## config.mk

```make
export PLATFORM = asap7
export DESIGN_NAME = zic_active_ctrl_flat
export DESIGN_NICKNAME = d
export VERILOG_FILES = /design/src/rtl/zic_active_ctrl_if.sv /design/src/rtl/zic_active_ctrl.sv /design/src/flat_wrapper.sv
export SDC_FILE = /design/constraint.sdc
export NUM_CORES = 1
export LEC_CHECK = 0
export BUFFER_PORTS_ARGS = -buffer_cell BUFx2_ASAP7_75t_R
export CAP_MARGIN = 20
export CORE_MARGIN = 1.5
export CORE_UTILIZATION = 50
export CORNER = BC
export CTS_CLUSTER_DIAMETER = 10
export DETAILED_ROUTE_END_ITERATION = 12
export PLACE_DENSITY = 0.73
export SLEW_MARGIN = 20
export SYNTH_ARGS = -nofsm -noshare
export SYNTH_HDL_FRONTEND = slang
export SYNTH_SLANG_ARGS = --single-unit
```

## constraint.sdc

```tcl
# times in ps, capacitances in fF
create_clock -name zic_clk -period 410 [get_ports zic_clk]
set_input_delay 82 -clock zic_clk [delete_from_list [all_inputs] [get_ports zic_clk]]
set_output_delay 82 -clock zic_clk [all_outputs]
set_load 5 [all_outputs]
```

## src/rtl/zic_active_ctrl_if.sv

```systemverilog
// Core-side and ZIC-side handshake bundle for the claim/EOI controller.
// The controller takes the slave view; the environment takes the master view.
interface zic_active_ctrl_if #(
  parameter int DEPTH = 8,
  parameter int IDW   = 8,
  parameter int LPW   = 8,
  parameter int DW    = $clog2(DEPTH + 1)
);
  logic           interrupt_request_i;
  logic           interrupt_id_valid_i;
  logic [IDW-1:0] interrupt_id_i;
  logic [LPW-1:0] req_lvl_pr_i;
  logic           core_claim_i;
  logic           core_eoi_i;
  logic           zic_ack_o;
  logic [IDW-1:0] zic_ack_id_o;
  logic           zic_eoi_valid_o;
  logic [LPW-1:0] active_lvl_pr_o;
  logic [IDW-1:0] active_id_o;
  logic [DW-1:0]  nest_depth_o;
  logic           stack_full_o;
  logic           overflow_err_o;
  logic           underflow_err_o;

  modport slave (
    input  interrupt_request_i, interrupt_id_valid_i, interrupt_id_i, req_lvl_pr_i,
           core_claim_i, core_eoi_i,
    output zic_ack_o, zic_ack_id_o, zic_eoi_valid_o, active_lvl_pr_o, active_id_o,
           nest_depth_o, stack_full_o, overflow_err_o, underflow_err_o
  );

  modport master (
    output interrupt_request_i, interrupt_id_valid_i, interrupt_id_i, req_lvl_pr_i,
           core_claim_i, core_eoi_i,
    input  zic_ack_o, zic_ack_id_o, zic_eoi_valid_o, active_lvl_pr_o, active_id_o,
           nest_depth_o, stack_full_o, overflow_err_o, underflow_err_o
  );
endinterface

```

## src/rtl/zic_active_ctrl.sv

```systemverilog
// Interrupt claim/completion controller: latches the ZIC offer, generates ack/EOI
// pulses and keeps a nesting stack so preempted handlers resume at their level.
module zic_active_ctrl #(
  parameter int DEPTH = 8,
  parameter int IDW   = 8,
  parameter int LPW   = 8
) (
  input  logic             zic_clk,
  input  logic             zic_rst,
  input  logic             wdt_reset_i,
  zic_active_ctrl_if.slave bus
);
  localparam int DW = $clog2(DEPTH + 1);
  localparam int AW = (DEPTH > 1) ? $clog2(DEPTH) : 1;
  localparam int EW = IDW + LPW;
  localparam logic [DW-1:0] DEPTH_C = DW'(DEPTH);
  localparam logic [DW-1:0] ONE_C   = DW'(1);

  logic [EW-1:0]  stack_q [DEPTH];

  logic           offer_v_q, offer_v_d;
  logic [IDW-1:0] offer_id_q, offer_id_d;
  logic [LPW-1:0] offer_lp_q, offer_lp_d;
  logic [IDW-1:0] act_id_q, act_id_d;
  logic [LPW-1:0] act_lp_q, act_lp_d;
  logic [DW-1:0]  depth_q, depth_d;
  logic           ack_q, ack_d;
  logic [IDW-1:0] ack_id_q, ack_id_d;
  logic           eoi_q, eoi_d;
  logic           full_q, full_d;
  logic           ovf_q, ovf_d;
  logic           unf_q, unf_d;

  logic           reset_s;
  logic           claim_ok_s;
  logic           push_s;
  logic           tail_s;
  logic           empty_s;
  logic           full_s;
  logic [AW-1:0]  top_idx_s;
  logic [EW-1:0]  top_s;

  // Next-state decode: tail-chain, push, pop, and the two error conditions.
  always_comb begin
    reset_s    = ~zic_rst | wdt_reset_i;
    claim_ok_s = bus.core_claim_i & offer_v_q;
    empty_s    = (depth_q == {DW{1'b0}});
    full_s     = (depth_q == DEPTH_C);
    if (empty_s) begin
      top_idx_s = {AW{1'b0}};
    end else begin
      top_idx_s = AW'(depth_q - ONE_C);
    end
    top_s      = stack_q[top_idx_s];

    push_s     = 1'b0;
    tail_s     = 1'b0;
    act_id_d   = act_id_q;
    act_lp_d   = act_lp_q;
    depth_d    = depth_q;
    ack_d      = 1'b0;
    ack_id_d   = ack_id_q;
    eoi_d      = 1'b0;
    ovf_d      = ovf_q;
    unf_d      = unf_q;

    if (claim_ok_s && bus.core_eoi_i) begin
      if (empty_s) begin
        unf_d  = 1'b1;
        push_s = 1'b1;
      end else begin
        tail_s = 1'b1;
        eoi_d  = 1'b1;
      end
    end else if (claim_ok_s) begin
      if (full_s) begin
        ovf_d = 1'b1;
      end else begin
        push_s = 1'b1;
      end
    end else if (bus.core_eoi_i) begin
      if (empty_s) begin
        unf_d = 1'b1;
      end else begin
        eoi_d   = 1'b1;
        depth_d = depth_q - ONE_C;
        // Landing on depth 0 means idle, whatever the bottom slot holds.
        if (depth_q == ONE_C) begin
          act_id_d = {IDW{1'b0}};
          act_lp_d = {LPW{1'b0}};
        end else begin
          act_id_d = top_s[EW-1:LPW];
          act_lp_d = top_s[LPW-1:0];
        end
      end
    end else begin
      depth_d = depth_q;
    end

    if (push_s || tail_s) begin
      act_id_d = offer_id_q;
      act_lp_d = offer_lp_q;
      ack_d    = 1'b1;
      ack_id_d = offer_id_q;
    end else begin
      ack_id_d = ack_id_q;
    end
    if (push_s) begin
      depth_d = depth_q + ONE_C;
    end else begin
      depth_d = depth_d;
    end
    full_d = (depth_d == DEPTH_C);

    offer_id_d = offer_id_q;
    offer_lp_d = offer_lp_q;
    if (bus.interrupt_request_i && bus.interrupt_id_valid_i) begin
      offer_v_d  = 1'b1;
      offer_id_d = bus.interrupt_id_i;
      offer_lp_d = bus.req_lvl_pr_i;
    end else if (!bus.interrupt_request_i || push_s || tail_s) begin
      offer_v_d = 1'b0;
    end else begin
      offer_v_d = offer_v_q;
    end
  end

  // Control and output registers with synchronous reset (rst low or watchdog).
  always_ff @(posedge zic_clk) begin
    if (!zic_rst || wdt_reset_i) begin
      offer_v_q  <= 1'b0;
      offer_id_q <= {IDW{1'b0}};
      offer_lp_q <= {LPW{1'b0}};
      act_id_q   <= {IDW{1'b0}};
      act_lp_q   <= {LPW{1'b0}};
      depth_q    <= {DW{1'b0}};
      ack_q      <= 1'b0;
      ack_id_q   <= {IDW{1'b0}};
      eoi_q      <= 1'b0;
      full_q     <= 1'b0;
      ovf_q      <= 1'b0;
      unf_q      <= 1'b0;
    end else begin
      offer_v_q  <= offer_v_d;
      offer_id_q <= offer_id_d;
      offer_lp_q <= offer_lp_d;
      act_id_q   <= act_id_d;
      act_lp_q   <= act_lp_d;
      depth_q    <= depth_d;
      ack_q      <= ack_d;
      ack_id_q   <= ack_id_d;
      eoi_q      <= eoi_d;
      full_q     <= full_d;
      ovf_q      <= ovf_d;
      unf_q      <= unf_d;
    end
  end

  // Stack slots are write-only on push; stale entries above depth are don't-care.
  always_ff @(posedge zic_clk) begin
    if (push_s && !reset_s) begin
      stack_q[AW'(depth_q)] <= {act_id_q, act_lp_q};
    end else begin
      stack_q <= stack_q;
    end
  end

  assign bus.zic_ack_o       = ack_q;
  assign bus.zic_ack_id_o    = ack_id_q;
  assign bus.zic_eoi_valid_o = eoi_q;
  assign bus.active_lvl_pr_o = act_lp_q;
  assign bus.active_id_o     = act_id_q;
  assign bus.nest_depth_o    = depth_q;
  assign bus.stack_full_o    = full_q;
  assign bus.overflow_err_o  = ovf_q;
  assign bus.underflow_err_o = unf_q;
endmodule

```

## src/flat_wrapper.sv

```systemverilog
// flat-port wrapper written by rule: the top's interface ports become plain ports
module zic_active_ctrl_flat 
#(
  parameter int DEPTH = 8,
  parameter int IDW   = 8,
  parameter int LPW   = 8
)
  (zic_clk, zic_rst, wdt_reset_i, bus_interrupt_request_i, bus_interrupt_id_valid_i, bus_interrupt_id_i, bus_req_lvl_pr_i, bus_core_claim_i, bus_core_eoi_i, bus_zic_ack_o, bus_zic_ack_id_o, bus_zic_eoi_valid_o, bus_active_lvl_pr_o, bus_active_id_o, bus_nest_depth_o, bus_stack_full_o, bus_overflow_err_o, bus_underflow_err_o);
  zic_active_ctrl_if #(.DEPTH(DEPTH), .IDW(IDW), .LPW(LPW)) bus_i ();
  input  logic zic_clk;
  input  logic zic_rst;
  input  logic wdt_reset_i;
  input wire logic [$bits(bus_i.interrupt_request_i)-1:0] bus_interrupt_request_i;
  input wire logic [$bits(bus_i.interrupt_id_valid_i)-1:0] bus_interrupt_id_valid_i;
  input wire logic [$bits(bus_i.interrupt_id_i)-1:0] bus_interrupt_id_i;
  input wire logic [$bits(bus_i.req_lvl_pr_i)-1:0] bus_req_lvl_pr_i;
  input wire logic [$bits(bus_i.core_claim_i)-1:0] bus_core_claim_i;
  input wire logic [$bits(bus_i.core_eoi_i)-1:0] bus_core_eoi_i;
  output wire logic [$bits(bus_i.zic_ack_o)-1:0] bus_zic_ack_o;
  output wire logic [$bits(bus_i.zic_ack_id_o)-1:0] bus_zic_ack_id_o;
  output wire logic [$bits(bus_i.zic_eoi_valid_o)-1:0] bus_zic_eoi_valid_o;
  output wire logic [$bits(bus_i.active_lvl_pr_o)-1:0] bus_active_lvl_pr_o;
  output wire logic [$bits(bus_i.active_id_o)-1:0] bus_active_id_o;
  output wire logic [$bits(bus_i.nest_depth_o)-1:0] bus_nest_depth_o;
  output wire logic [$bits(bus_i.stack_full_o)-1:0] bus_stack_full_o;
  output wire logic [$bits(bus_i.overflow_err_o)-1:0] bus_overflow_err_o;
  output wire logic [$bits(bus_i.underflow_err_o)-1:0] bus_underflow_err_o;
  assign bus_i.interrupt_request_i = bus_interrupt_request_i;
  assign bus_i.interrupt_id_valid_i = bus_interrupt_id_valid_i;
  assign bus_i.interrupt_id_i = bus_interrupt_id_i;
  assign bus_i.req_lvl_pr_i = bus_req_lvl_pr_i;
  assign bus_i.core_claim_i = bus_core_claim_i;
  assign bus_i.core_eoi_i = bus_core_eoi_i;
  assign bus_zic_ack_o = bus_i.zic_ack_o;
  assign bus_zic_ack_id_o = bus_i.zic_ack_id_o;
  assign bus_zic_eoi_valid_o = bus_i.zic_eoi_valid_o;
  assign bus_active_lvl_pr_o = bus_i.active_lvl_pr_o;
  assign bus_active_id_o = bus_i.active_id_o;
  assign bus_nest_depth_o = bus_i.nest_depth_o;
  assign bus_stack_full_o = bus_i.stack_full_o;
  assign bus_overflow_err_o = bus_i.overflow_err_o;
  assign bus_underflow_err_o = bus_i.underflow_err_o;
  zic_active_ctrl #(.DEPTH(DEPTH), .IDW(IDW), .LPW(LPW)) u_core (.zic_clk(zic_clk), .zic_rst(zic_rst), .wdt_reset_i(wdt_reset_i), .bus(bus_i));
endmodule
```

==> flow_summary.json, run 1 <==
{
  "netlist_area_um2": 119.5,
  "switchingPower_uw": 374.7,
  "relSlewSlack_pct": 39.77,
  "start_util_pct": 51.17,
  "setup_viol": 0,
  "powerDensity_nw_per_um2": 11860,
  "clock_skew_ps": 5.219,
  "p_total_mw": 1.532,
  "overflow": 0,
  "ys_types": 28,
  "cp.required_ps": 328,
  "drc": 0,
  "row_count": 56,
  "fmax_mhz": 2983,
  "holdPathEnd": "u_core.offer_v_q",
  "timing.rr.end": "u_core.stack_q[99]",
  "design.core.area_um2": 233.5,
  "final_cells": 1007,
  "antenna_cells": 0,
  "clk_pin_slew_ps": 15,
  "grt_max_degree": 52,
  "rr_worst_depth": 5,
  "cts_root_buf": "BUFx4",
  "rrSetupSlack_ps": 111,
  "area_growth_pct": 8.089,
  "synth_fp_nets": 892,
  "h-tree-depth": 4,
  "timing.rr.start": "u_core.bus.nest_depth_o[1]",
  "hpwlAfterDp_mm": 1.652,
  "vdd_ir_drop_max_mv": 4.853,
  "pwr-share-clk_pct": 44.2,
  "cts.sinks": 178,
  "critPathTopFamily": "buffers and inverters",
  "ctsResizeCount": 0,
  "share_comb_of_total_power_pct": 9.2,
  "worstPathMaxFanout": 14,
  "worstMarginPinSlew_ps": 192.7,
  "leakage_nw": 84.86,
  "drt_first_pass_iters": 4,
  "first_global_vias": 7050,
  "arrival_ps": 253,
  "yosys.area.top_type": "DFFHQNx1",
  "yosysSeqAreaShare_pct": 43.44,
  "wl_per_cell_um": 2.496,
  "port_buffers": 55,
  "cts_tree": "done",
  "crit_buf_inv": 2,
  "slowest_delay_ps": 84,
  "slowest_stage": "DFFHQNx1",
  "detail-route-antenna-nets": 0,
  "finalWeightedCongestion": 0.5972,
  "yosys.area.top_type_share_pct": 43.44,
  "first_iter_violations": 133,
  "routed-via-count": 8027,
  "grt_usage_pct": 8.855,
  "postCtsSetupRepairBufs": 0,
  "tns_ps": 0,
  "p_sw_share_pct": 24.46,
  "whs_path_depth": 2,
  "setup.worst_path.end_class": "primary output",
  "hp-start": "bus_interrupt_request_i",
  "grt_setup_unrepaired": "no",
  "outcome": "complete, no violations",
  "synth_seq_cells": 178,
  "drive_above_1_share_pct": 30.84,
  "final_hold_viol_count": 0,
  "startpoint_type": "flip-flop",
  "clockBufferDepth": 2,
  "p_int_mw": 1.157,
  "clock_latency_ps": 64,
  "drv_cap": 0,
  "slew_viol_final": 0,
  "hold_class": "in -> reg",
  "yosysWarnings": 1,
  "synth.avg_cell_area_um2": 0.1375,
  "timing.final.crit_share_pct": 81.77,
  "cts_buffers": 17,
  "crit_type": "reg -> out",
  "die_h_um": 18.46,
  "wl_mm": 2.513,
  "synth_area_leaders": "DFFHQNx1 (43%), NAND2x1 (8.2%), AOI21x1 (6.4%), OA21x2 (5.9%), OAI22x1 (5.9%)",
  "grt_pass1_wl_mm": 3.881,
  "path_cells": "INVx1 > BUFx2",
  "die_area_um2": 340.7,
  "power_frac_seq_pct": 46.7,
  "cts.hold.buffers_added": 0,
  "num-nets-final": 905,
  "fin_crit_ps": 335.3,
  "placed_cells": 975,
  "fp.dieW_um": 18.46,
  "netlist_instances": 869,
  "pin_count": 56,
  "vias_per_cell": 7.971
}
==> registers in the layout, summed over array words and instances (netlist names), 4 cells and up <==
signal and flops:
u_core.bus.active_id_o 8, u_core.bus.active_lvl_pr_o 8, u_core.bus.nest_depth_o 4, u_core.bus.zic_ack_id_o 8, u_core.offer_id_q 8, u_core.offer_lp_q 8, u_core.stack_q 128
==> per-stage QoR <==
stage | worst slack, ps | util, % | instance area [um^2] | hold WS [ps]
2_1_floorplan | 164.1 | - | 119.5 | 36.53
3_3_place_gp | 115.4 | 52.24 | 122.0 | 37.31
3_5_place_dp | 115.1 | 52.24 | 122.0 | 37.59
4_1_cts | 77.15 | 55.31 | 129.2 | 27.41
5_1_grt | 67.84 | 55.31 | 129.2 | 26.15
6_report | 74.74 | 55.31 | 129.2 | 29.24
==> worst max path at each step <==
stage / from / endpoint / cells after the start
after floorplan: bus_core_eoi_i / u_core.stack_q[37] / 8
after global placement: u_core.bus.nest_depth_o[1] / u_core.bus.active_lvl_pr_o[0] / 6
after detailed placement: u_core.bus.nest_depth_o[1] / u_core.bus.active_lvl_pr_o[0] / 6
after CTS: u_core.bus.nest_depth_o[1] / bus_nest_depth_o[1] / 2
after global routing: u_core.bus.nest_depth_o[1] / bus_nest_depth_o[1] / 2
final: u_core.bus.nest_depth_o[1] / bus_nest_depth_o[1] / 2
==> cell families (layout without fill, tap and decap cells) <==
family                 Yosys count  after routing  synth area share, %
AOI/OAI and AO/OA              339            339                32.44
buffers and inverters          119            145                6.650
DFF                            178            178                43.44
and+or+nand+nor                233            233                17.47
==> per-layer routing <==
| layer | global-route usage, % | wire (um) | vias to the layer above |
|---|---|---|---|
| M7 | 0 | 0 | - |
| M6 | 0 | 0 | 0 |
| M5 | 1.838 | 59 | 0 |
| M4 | 2.092 | 222 | 56 |
| M3 | 17.26 | 1216 | 472 |
| M2 | 21.95 | 1016 | 4435 |
| M1 | - | - | 3064 |
==> synthesized netlist by cell type <==
master    instances
DFFHQNx1        178
BUFx6f            3
AND3x1           23
NAND3x1           2
NOR2x1            6
OAI21x1          33
AO211x2           4
OR2x2             3
OAI22x1          48
AND3x2            1
OR4x1             5
OA211x2          44
BUFx2            44
INVx1            45
OA22x2            1
AO21x1           57
AND4x1            6
NAND2x1         112
BUFx3            24
BUFx4f            1
AND2x4            1
AO32x1           17
OR3x1            21
NAND2x2           2
INVx2             2
AOI21x1          66
AND2x2           51
OA21x2           69
==> power by group through the flow <==
stage / logic, mW / clock network, mW / registers, mW
after floorplan: 0.123 / 0 / 0.734
after global placement: 0.139 / 0 / 0.738
after detailed placement: 0.140 / 0 / 0.737
after CTS: 0.141 / 0.677 / 0.716
after global routing: 0.146 / 0.695 / 0.716
final: 0.140 / 0.676 / 0.715
==> cell type report <==
class | instances | area, um^2
Clock buffer | 22 | 5.234
Fill cell | 1193 | 104.3
Clock inverter | 10 | 1.939
Sequential cell | 178 | 51.90
Timing Repair Buffer | 66 | 5.088
Tap cell | 112 | 3.266
Inverter | 47 | 2.085
Multi-Input combinational cell | 572 | 59.65
==> cells in the final DEF (no fill, tap or decap), types with 2 or more instances in the layout <==
| cell type | synthesis | final |
|---|---|---|
| INVx1 | 45 | 45 |
| OAI22x1 | 48 | 48 |
| BUFx3 | 24 | 9 |
| AND2x2 | 51 | 51 |
| AO21x1 | 57 | 57 |
| NOR2x1 | 6 | 6 |
| OA21x2 | 69 | 69 |
| DFFHQNx1 | 178 | 178 |
| AO211x2 | 4 | 4 |
| BUFx24 | 0 | 4 |
| OR3x1 | 21 | 21 |
| CKINVDCx6p67 | 0 | 2 |
| AOI21x1 | 66 | 66 |
| BUFx6f | 3 | 2 |
| OAI21x1 | 33 | 33 |
| INVx2 | 2 | 2 |
| OR2x2 | 3 | 3 |
| NAND2x1 | 112 | 112 |
| OR4x1 | 5 | 5 |
| INVx5 | 0 | 4 |
| AND4x1 | 6 | 6 |
| OA211x2 | 44 | 44 |
| NAND2x2 | 2 | 2 |
| BUFx2 | 44 | 55 |
| BUFx10 | 0 | 16 |
| AND3x1 | 23 | 23 |
| NAND3x1 | 2 | 2 |
| AO32x1 | 17 | 17 |
==> worst reg2reg max path: stages, from the launching register on <==
cell and delay, ps:
DFFHQNx1 79, AND3x2 36, OR4x1 53, AOI21x1 55
NAND2x2 42, AOI21x1 19
Note: power is estimated with default switching activity, not from simulation.
==> run 2: changes to the inputs <==
--- a/config.mk
+++ b/config.mk
@@ -5,6 +5,7 @@
 export SDC_FILE = /design/constraint.sdc
 export NUM_CORES = 1
 export LEC_CHECK = 0
+export ABC_AREA = 1
 export BUFFER_PORTS_ARGS = -buffer_cell BUFx2_ASAP7_75t_R
 export CAP_MARGIN = 20
 export CORE_MARGIN = 1.5
@@ -12,7 +13,7 @@
 export CORNER = BC
 export CTS_CLUSTER_DIAMETER = 10
 export DETAILED_ROUTE_END_ITERATION = 12
-export PLACE_DENSITY = 0.73
+export PLACE_DENSITY = 0.75
 export SLEW_MARGIN = 20
 export SYNTH_ARGS = -nofsm -noshare
 export SYNTH_HDL_FRONTEND = slang
==> constraint.sdc (replaced) <==
# times in ps, capacitances in fF
create_clock -name zic_clk -period 275 [get_ports zic_clk]
set_input_delay 55 -clock zic_clk [delete_from_list [all_inputs] [get_ports zic_clk]]
set_output_delay 55 -clock zic_clk [all_outputs]
set_load 5 [all_outputs]
==> run 2 against run 1 <==
- die area up 15%
- worst setup slack worse by 65 ps
- area after synthesis increased by 18%
- combinational power grew 35%
- power grew 47%
- critical path type unchanged
- sequential power grew 41%
- largest cell class unchanged
- highest routed layer unchanged
- final area up 20%
- clock skew is 0.13 ps lower
==> flow_summary.json, run 2 <==
{
  "clockBufferDepth": 2,
  "whs_path_depth": 2,
  "rr_worst_depth": 9,
  "tns_ps": 0,
  "hpwlAfterDp_mm": 1.956,
  "synth_seq_cells": 178,
  "drive_above_1_share_pct": 20.26,
  "h-tree-depth": 4,
  "cts_buffers": 17,
  "clock_latency_ps": 64,
  "timing.rr.end": "u_core.bus.active_id_o[1]",
  "synth-main-ff-cell": "DFFHQNx1",
  "yosys.cell_count.top_type": "NOR2x1",
  "slowest_stage": "DFFHQNx1",
  "largest_register": "u_core.stack_q",
  "powerDensity_nw_per_um2": 14490,
  "num-fill-cells": 1464,
  "wl_mm": 2.767,
  "synth_area_leaders": "DFFHQNx1 (37%), NOR2x1 (15%), AOI21x1 (14%), NAND2x1 (6.6%), INVx1 (5.3%)",
  "rrSetupSlack_ps": 20,
  "cp.required_ps": 220,
  "drv_cap": 0,
  "grt_usage_pct": 8.846,
  "worstPathMaxFanout": 15,
  "worstMarginPinSlew_ps": 99.17,
  "arrival_ps": 210,
  "yosysWarnings": 1,
  "synthTopCellsByCount": "NOR2x1 (237), DFFHQNx1 (178), AOI21x1 (173)",
  "fin_area_um2": 155.3,
  "finalWeightedCongestion": 0.5454,
  "die_h_um": 19.77,
  "hold_class": "in -> reg",
  "drc": 0,
  "clock_skew_ps": 5.084,
  "synth_fp_nets": 1178,
  "grt_max_degree": 49,
  "setup.worst_path.end_class": "primary output",
  "crit_top_cell": "BUFx3",
  "cts.hold.buffers_added": 0,
  "fin_hold_ws_ps": 4.988,
  "overflow": 0,
  "synth.avg_cell_area_um2": 0.1218,
  "crit_start": "u_core.bus.nest_depth_o[0]",
  "synthArstFlopShare_pct": 0,
  "postCtsSetupRepairBufs": 0,
  "relSlewSlack_pct": 69.01,
  "ctsResizeCount": 0,
  "dpl-instance-area_um2": 147.7,
  "cts_tree": "done",
  "design.core.area_um2": 275.7,
  "area_growth_pct": 10.40,
  "num-nets-final": 1234,
  "timing.final.crit_share_pct": 96.53,
  "leakage_nw": 103.0,
  "die_area_um2": 391.0,
  "antenna_cells": 0,
  "startpoint_type": "flip-flop",
  "slew_viol_final": 0,
  "yosys.area.top_type_share_pct": 36.90,
  "ys_types": 23,
  "setup_viol": 0,
  "timing.rr.start": "u_core.bus.nest_depth_o[0]",
  "cts.sinks": 178,
  "layout_common_cells": "NOR2x1 (237), DFFHQNx1 (178), AOI21x1 (173), INVx1 (170), NAND2x1 (106)",
  "layout_commonest_cell": "NOR2x1",
  "final_hold_viol_count": 0,
  "cp-endpoint": "bus_nest_depth_o[0]",
  "grt_setup_unrepaired": "no",
  "first_iter_violations": 136,
  "netlist_area_um2": 140.7,
  "yosysSeqAreaShare_pct": 36.90,
  "cts_root_buf": "BUFx4",
  "detail-route-antenna-nets": 0,
  "clk_pin_slew_ps": 15,
  "crit_type": "reg -> out",
  "pin_count": 56,
  "port_buffers": 55,
  "vdd_ir_drop_max_mv": 5.283,
  "wl_per_cell_um": 2.056,
  "grt_pass1_wl_mm": 4.455,
  "vias_per_cell": 6.917,
  "largest_reg_flops": 128,
  "first_global_vias": 8855,
  "row_count": 61,
  "routed-via-count": 9310,
  "fmax_mhz": 3767,
  "fin_crit_ps": 265.5,
  "yosys.area.top_type": "DFFHQNx1",
  "drt_first_pass_iters": 3,
  "start_util_pct": 51.02,
  "outcome": "complete, no violations",
  "path_cells": "BUFx3 > INVx1 > BUFx3 > BUFx2",
  "netlist_instances": 1155,
  "fp.dieW_um": 19.77,
  "slowest_delay_ps": 44
}
## run 2: worst min-delay path by stage
stage / from / to
finish: bus_interrupt_id_i[0] / u_core.offer_id_q[0]
global route: bus_interrupt_id_i[7] / u_core.offer_id_q[7]
CTS: bus_interrupt_id_i[1] / u_core.offer_id_q[1]
detailed placement: u_core.offer_lp_q[7] / u_core.offer_lp_q[7]
global placement: u_core.offer_lp_q[7] / u_core.offer_lp_q[7]
floorplan: u_core.offer_lp_q[7] / u_core.offer_lp_q[7]
## run 2: cell families (layout without fill, tap and decap cells)
logic type             count (synthesis)  count (layout)  synth area share, %
buffers and inverters                239             308                9.214
AO/OA/AOI/OAI                        339             339                28.41
flip-flops                           178             178                36.90
XOR/XNOR                               2               2               0.2280
AND/OR/NAND/NOR                      397             397                25.25
## run 2: cell type report
class / count / area, um^2 / area share [%]
flip-flops and latches: 178 / 51.90 / 33.42
clock inverters: 6 / 1.516 / 0.9764
inverters: 171 / 7.494 / 4.826
well taps: 122 / 3.558 / 2.291
repair buffers: 105 / 8.967 / 5.774
multi-input cells: 738 / 75.80 / 48.81
clock buffers: 26 / 6.051 / 3.896
## run 2: per-layer routing
layer,wire length (um),up-vias,global-route usage [%]
M1,-,3740,-
M7,0,-,0
M2,1048,5110,19.79
M4,191,57,1.567
M3,1476,403,19.57
M6,0,0,0
M5,51,0,1.703
## run 2: worst max-delay path: cells and delay by family (launching register included)
family | cells | cell delay [ps]
buffers and inverters | 4 | 98
DFF | 1 | 44
## run 2: power by group
| part | switching (mW) | total (mW) | leakage [nW] | internal [mW] |
|---|---|---|---|---|
| clock | 0.407 | 1.05 | 6.46 | 0.646 |
| sequential | 0.00911 | 1.01 | 28.7 | 0.999 |
| combinational | 0.124 | 0.189 | 67.9 | 0.0650 |
| total | 0.540 | 2.25 | 103 | 1.71 |
## run 2: stage by stage
| stage | instances | power (mW) | util, % | setup WS (ps) |
|---|---|---|---|---|
| finish | 1346 | 2.250 | 56.32 | 9.537 |
| global route | 1346 | 2.291 | 56.32 | 1.286 |
| CTS | 1346 | 2.256 | 56.32 | 9.139 |
| detailed placement | 1314 | 1.230 | 53.58 | 21.39 |
| global placement | 1314 | 1.228 | 53.58 | 24.48 |
| floorplan | 1155 | 1.201 | - | 18.43 |
==> run 3: changes to the inputs <==
--- a/config.mk
+++ b/config.mk
@@ -5,15 +5,14 @@
 export SDC_FILE = /design/constraint.sdc
 export NUM_CORES = 1
 export LEC_CHECK = 0
-export ABC_AREA = 1
 export BUFFER_PORTS_ARGS = -buffer_cell BUFx2_ASAP7_75t_R
 export CAP_MARGIN = 20
 export CORE_MARGIN = 1.5
-export CORE_UTILIZATION = 50
+export CORE_UTILIZATION = 55
 export CORNER = BC
 export CTS_CLUSTER_DIAMETER = 10
 export DETAILED_ROUTE_END_ITERATION = 12
-export PLACE_DENSITY = 0.75
+export PLACE_DENSITY = 0.81
 export SLEW_MARGIN = 20
 export SYNTH_ARGS = -nofsm -noshare
 export SYNTH_HDL_FRONTEND = slang
==> run 3 against run 2 <==
- global-route usage up 0.62 points
- utilization up 4.2 points
- worst setup slack worse by 0.55 ps
- die area down 20%
- sequential cell count is the same
- final area fell by 17%
- sequential share of layout area grew 6.6 points
- sequential power increased by 6%
==> flow_summary.json, run 3 (same netlist as run 1, synthesis figures left out) <==
{
  "outcome": "complete, no violations",
  "fin_crit_ps": 266.0,
  "grt_max_degree": 44,
  "worstPathMaxFanout": 34,
  "hpwlAfterDp_mm": 1.730,
  "drc": 0,
  "fp.dieW_um": 17.74,
  "cts_root_buf": "BUFx4",
  "h-tree-depth": 4,
  "first_iter_violations": 177,
  "worstMarginPinSlew_ps": 92.55,
  "crit_type": "reg -> out",
  "grt_usage_pct": 9.470,
  "drive_above_1_share_pct": 32.09,
  "setup.worst_path.end_class": "primary output",
  "path_cells": "INVx1 > BUFx6f > BUFx2",
  "timing.final.crit_share_pct": 96.73,
  "critPathTopFamily": "buffers and inverters",
  "crit_buf_inv": 3,
  "antenna_cells": 0,
  "drv_cap": 0,
  "ctsResizeCount": 0,
  "drt_first_pass_iters": 4,
  "row_count": 54,
  "start_util_pct": 55.80,
  "powerDensity_nw_per_um2": 17260,
  "area_growth_pct": 8.504,
  "wl_mm": 2.490,
  "cts.hold.buffers_added": 0,
  "clockBufferDepth": 2,
  "num-nets-final": 920,
  "startpoint_type": "flip-flop",
  "vias_per_cell": 7.916,
  "clock_skew_ps": 5.053,
  "pin_count": 56,
  "slowest_delay_ps": 53,
  "cts.sinks": 178,
  "finalWeightedCongestion": 0.6219,
  "design.core.area_um2": 214.2,
  "routed-via-count": 8058,
  "first_global_vias": 7197,
  "tns_ps": 0,
  "leakage_nw": 87.50,
  "grt_setup_unrepaired": "no",
  "die_area_um2": 314.7,
  "postCtsSetupRepairBufs": 0,
  "arrival_ps": 211,
  "slowest_stage": "DFFHQNx2",
  "fmax_mhz": 3759,
  "clock_latency_ps": 65,
  "layout_commonest_cell": "DFFHQNx1",
  "slew_viol_final": 0,
  "detail-route-antenna-nets": 0,
  "cts_tree": "done",
  "num-fill-cells": 1046,
  "relSlewSlack_pct": 71.08,
  "final_hold_viol_count": 0,
  "largest_register": "u_core.stack_q",
  "die_h_um": 17.74,
  "port_buffers": 55,
  "setup_viol": 0,
  "grt_pass1_wl_mm": 3.875,
  "vdd_ir_drop_max_mv": 6.759,
  "fin_hold_ws_ps": 1.778,
  "cp.required_ps": 220,
  "overflow": 0,
  "layout_common_cells": "DFFHQNx1 (177), NAND2x1 (112), OA21x2 (69), AOI21x1 (66), BUFx2 (58)",
  "largest_reg_flops": 128,
  "cts_buffers": 17,
  "hold_class": "in -> reg",
  "wl_per_cell_um": 2.446,
  "clk_pin_slew_ps": 13
}
[run 3: changes by cell type in the layout (fill, tap and decap cells not counted), sizes merged, moves of 26 or more]
cell | before | now
OA211 | 7 | 44
OAI22 | 0 | 48
AOI211 | 32 | 0
OA21 | 43 | 69
AOI21 | 173 | 66
INV | 173 | 50
NOR2 | 241 | 6
[run 3: layout make-up]
type	instances	area, um^2	area share (%)
Clock inverter	3	0.2479	0.1912
Sequential cell	178	51.92	40.04
Clock buffer	29	5.861	4.520
Timing Repair Buffer	81	6.751	5.206
Multi-Input combinational cell	572	59.65	46.00
Inverter	47	2.085	1.608
Tap cell	108	3.149	2.429
[run 3: routing by layer]
layer	GRT usage, %	wire [um]
M2	21.59	939
M3	19.60	1269
M4	2.506	219
M5	2.243	62
M6	0	0
M7	0	0
[run 3: final timing paths]
check                                                 from                             to  slack (ps)  depth (start not counted)
worst max-delay path            u_core.bus.nest_depth_o[1]            bus_nest_depth_o[1]           9                          3
worst min register to register          u_core.stack_q[45]             u_core.stack_q[45]          37                          1
worst max register to register  u_core.bus.nest_depth_o[1]  u_core.bus.active_lvl_pr_o[6]          29                          6
worst min-delay path               bus_interrupt_request_i               u_core.offer_v_q           2                          2
[run 3: where the power goes]
part           leakage, nW  internal (mW)  switching (mW)
combinational         57.0          0.117          0.0893
clock                 5.75          0.599           0.364
sequential            24.8           1.03          0.0357
total                 87.5           1.75           0.489
[run 3: metrics by stage]
stage | std cells | instance area, um^2 | setup WS, ps | util (%) | power [mW]
floorplan | 869 | 119.5 | 56.14 | - | 1.277
global placement | 986 | 123.5 | 40.93 | 57.69 | 1.304
detailed placement | 986 | 123.5 | 39.40 | 57.69 | 1.306
CTS | 1018 | 129.6 | 9.350 | 60.54 | 2.241
global route | 1018 | 129.7 | 4.823 | 60.55 | 2.280
finish | 1018 | 129.7 | 8.983 | 60.55 | 2.238
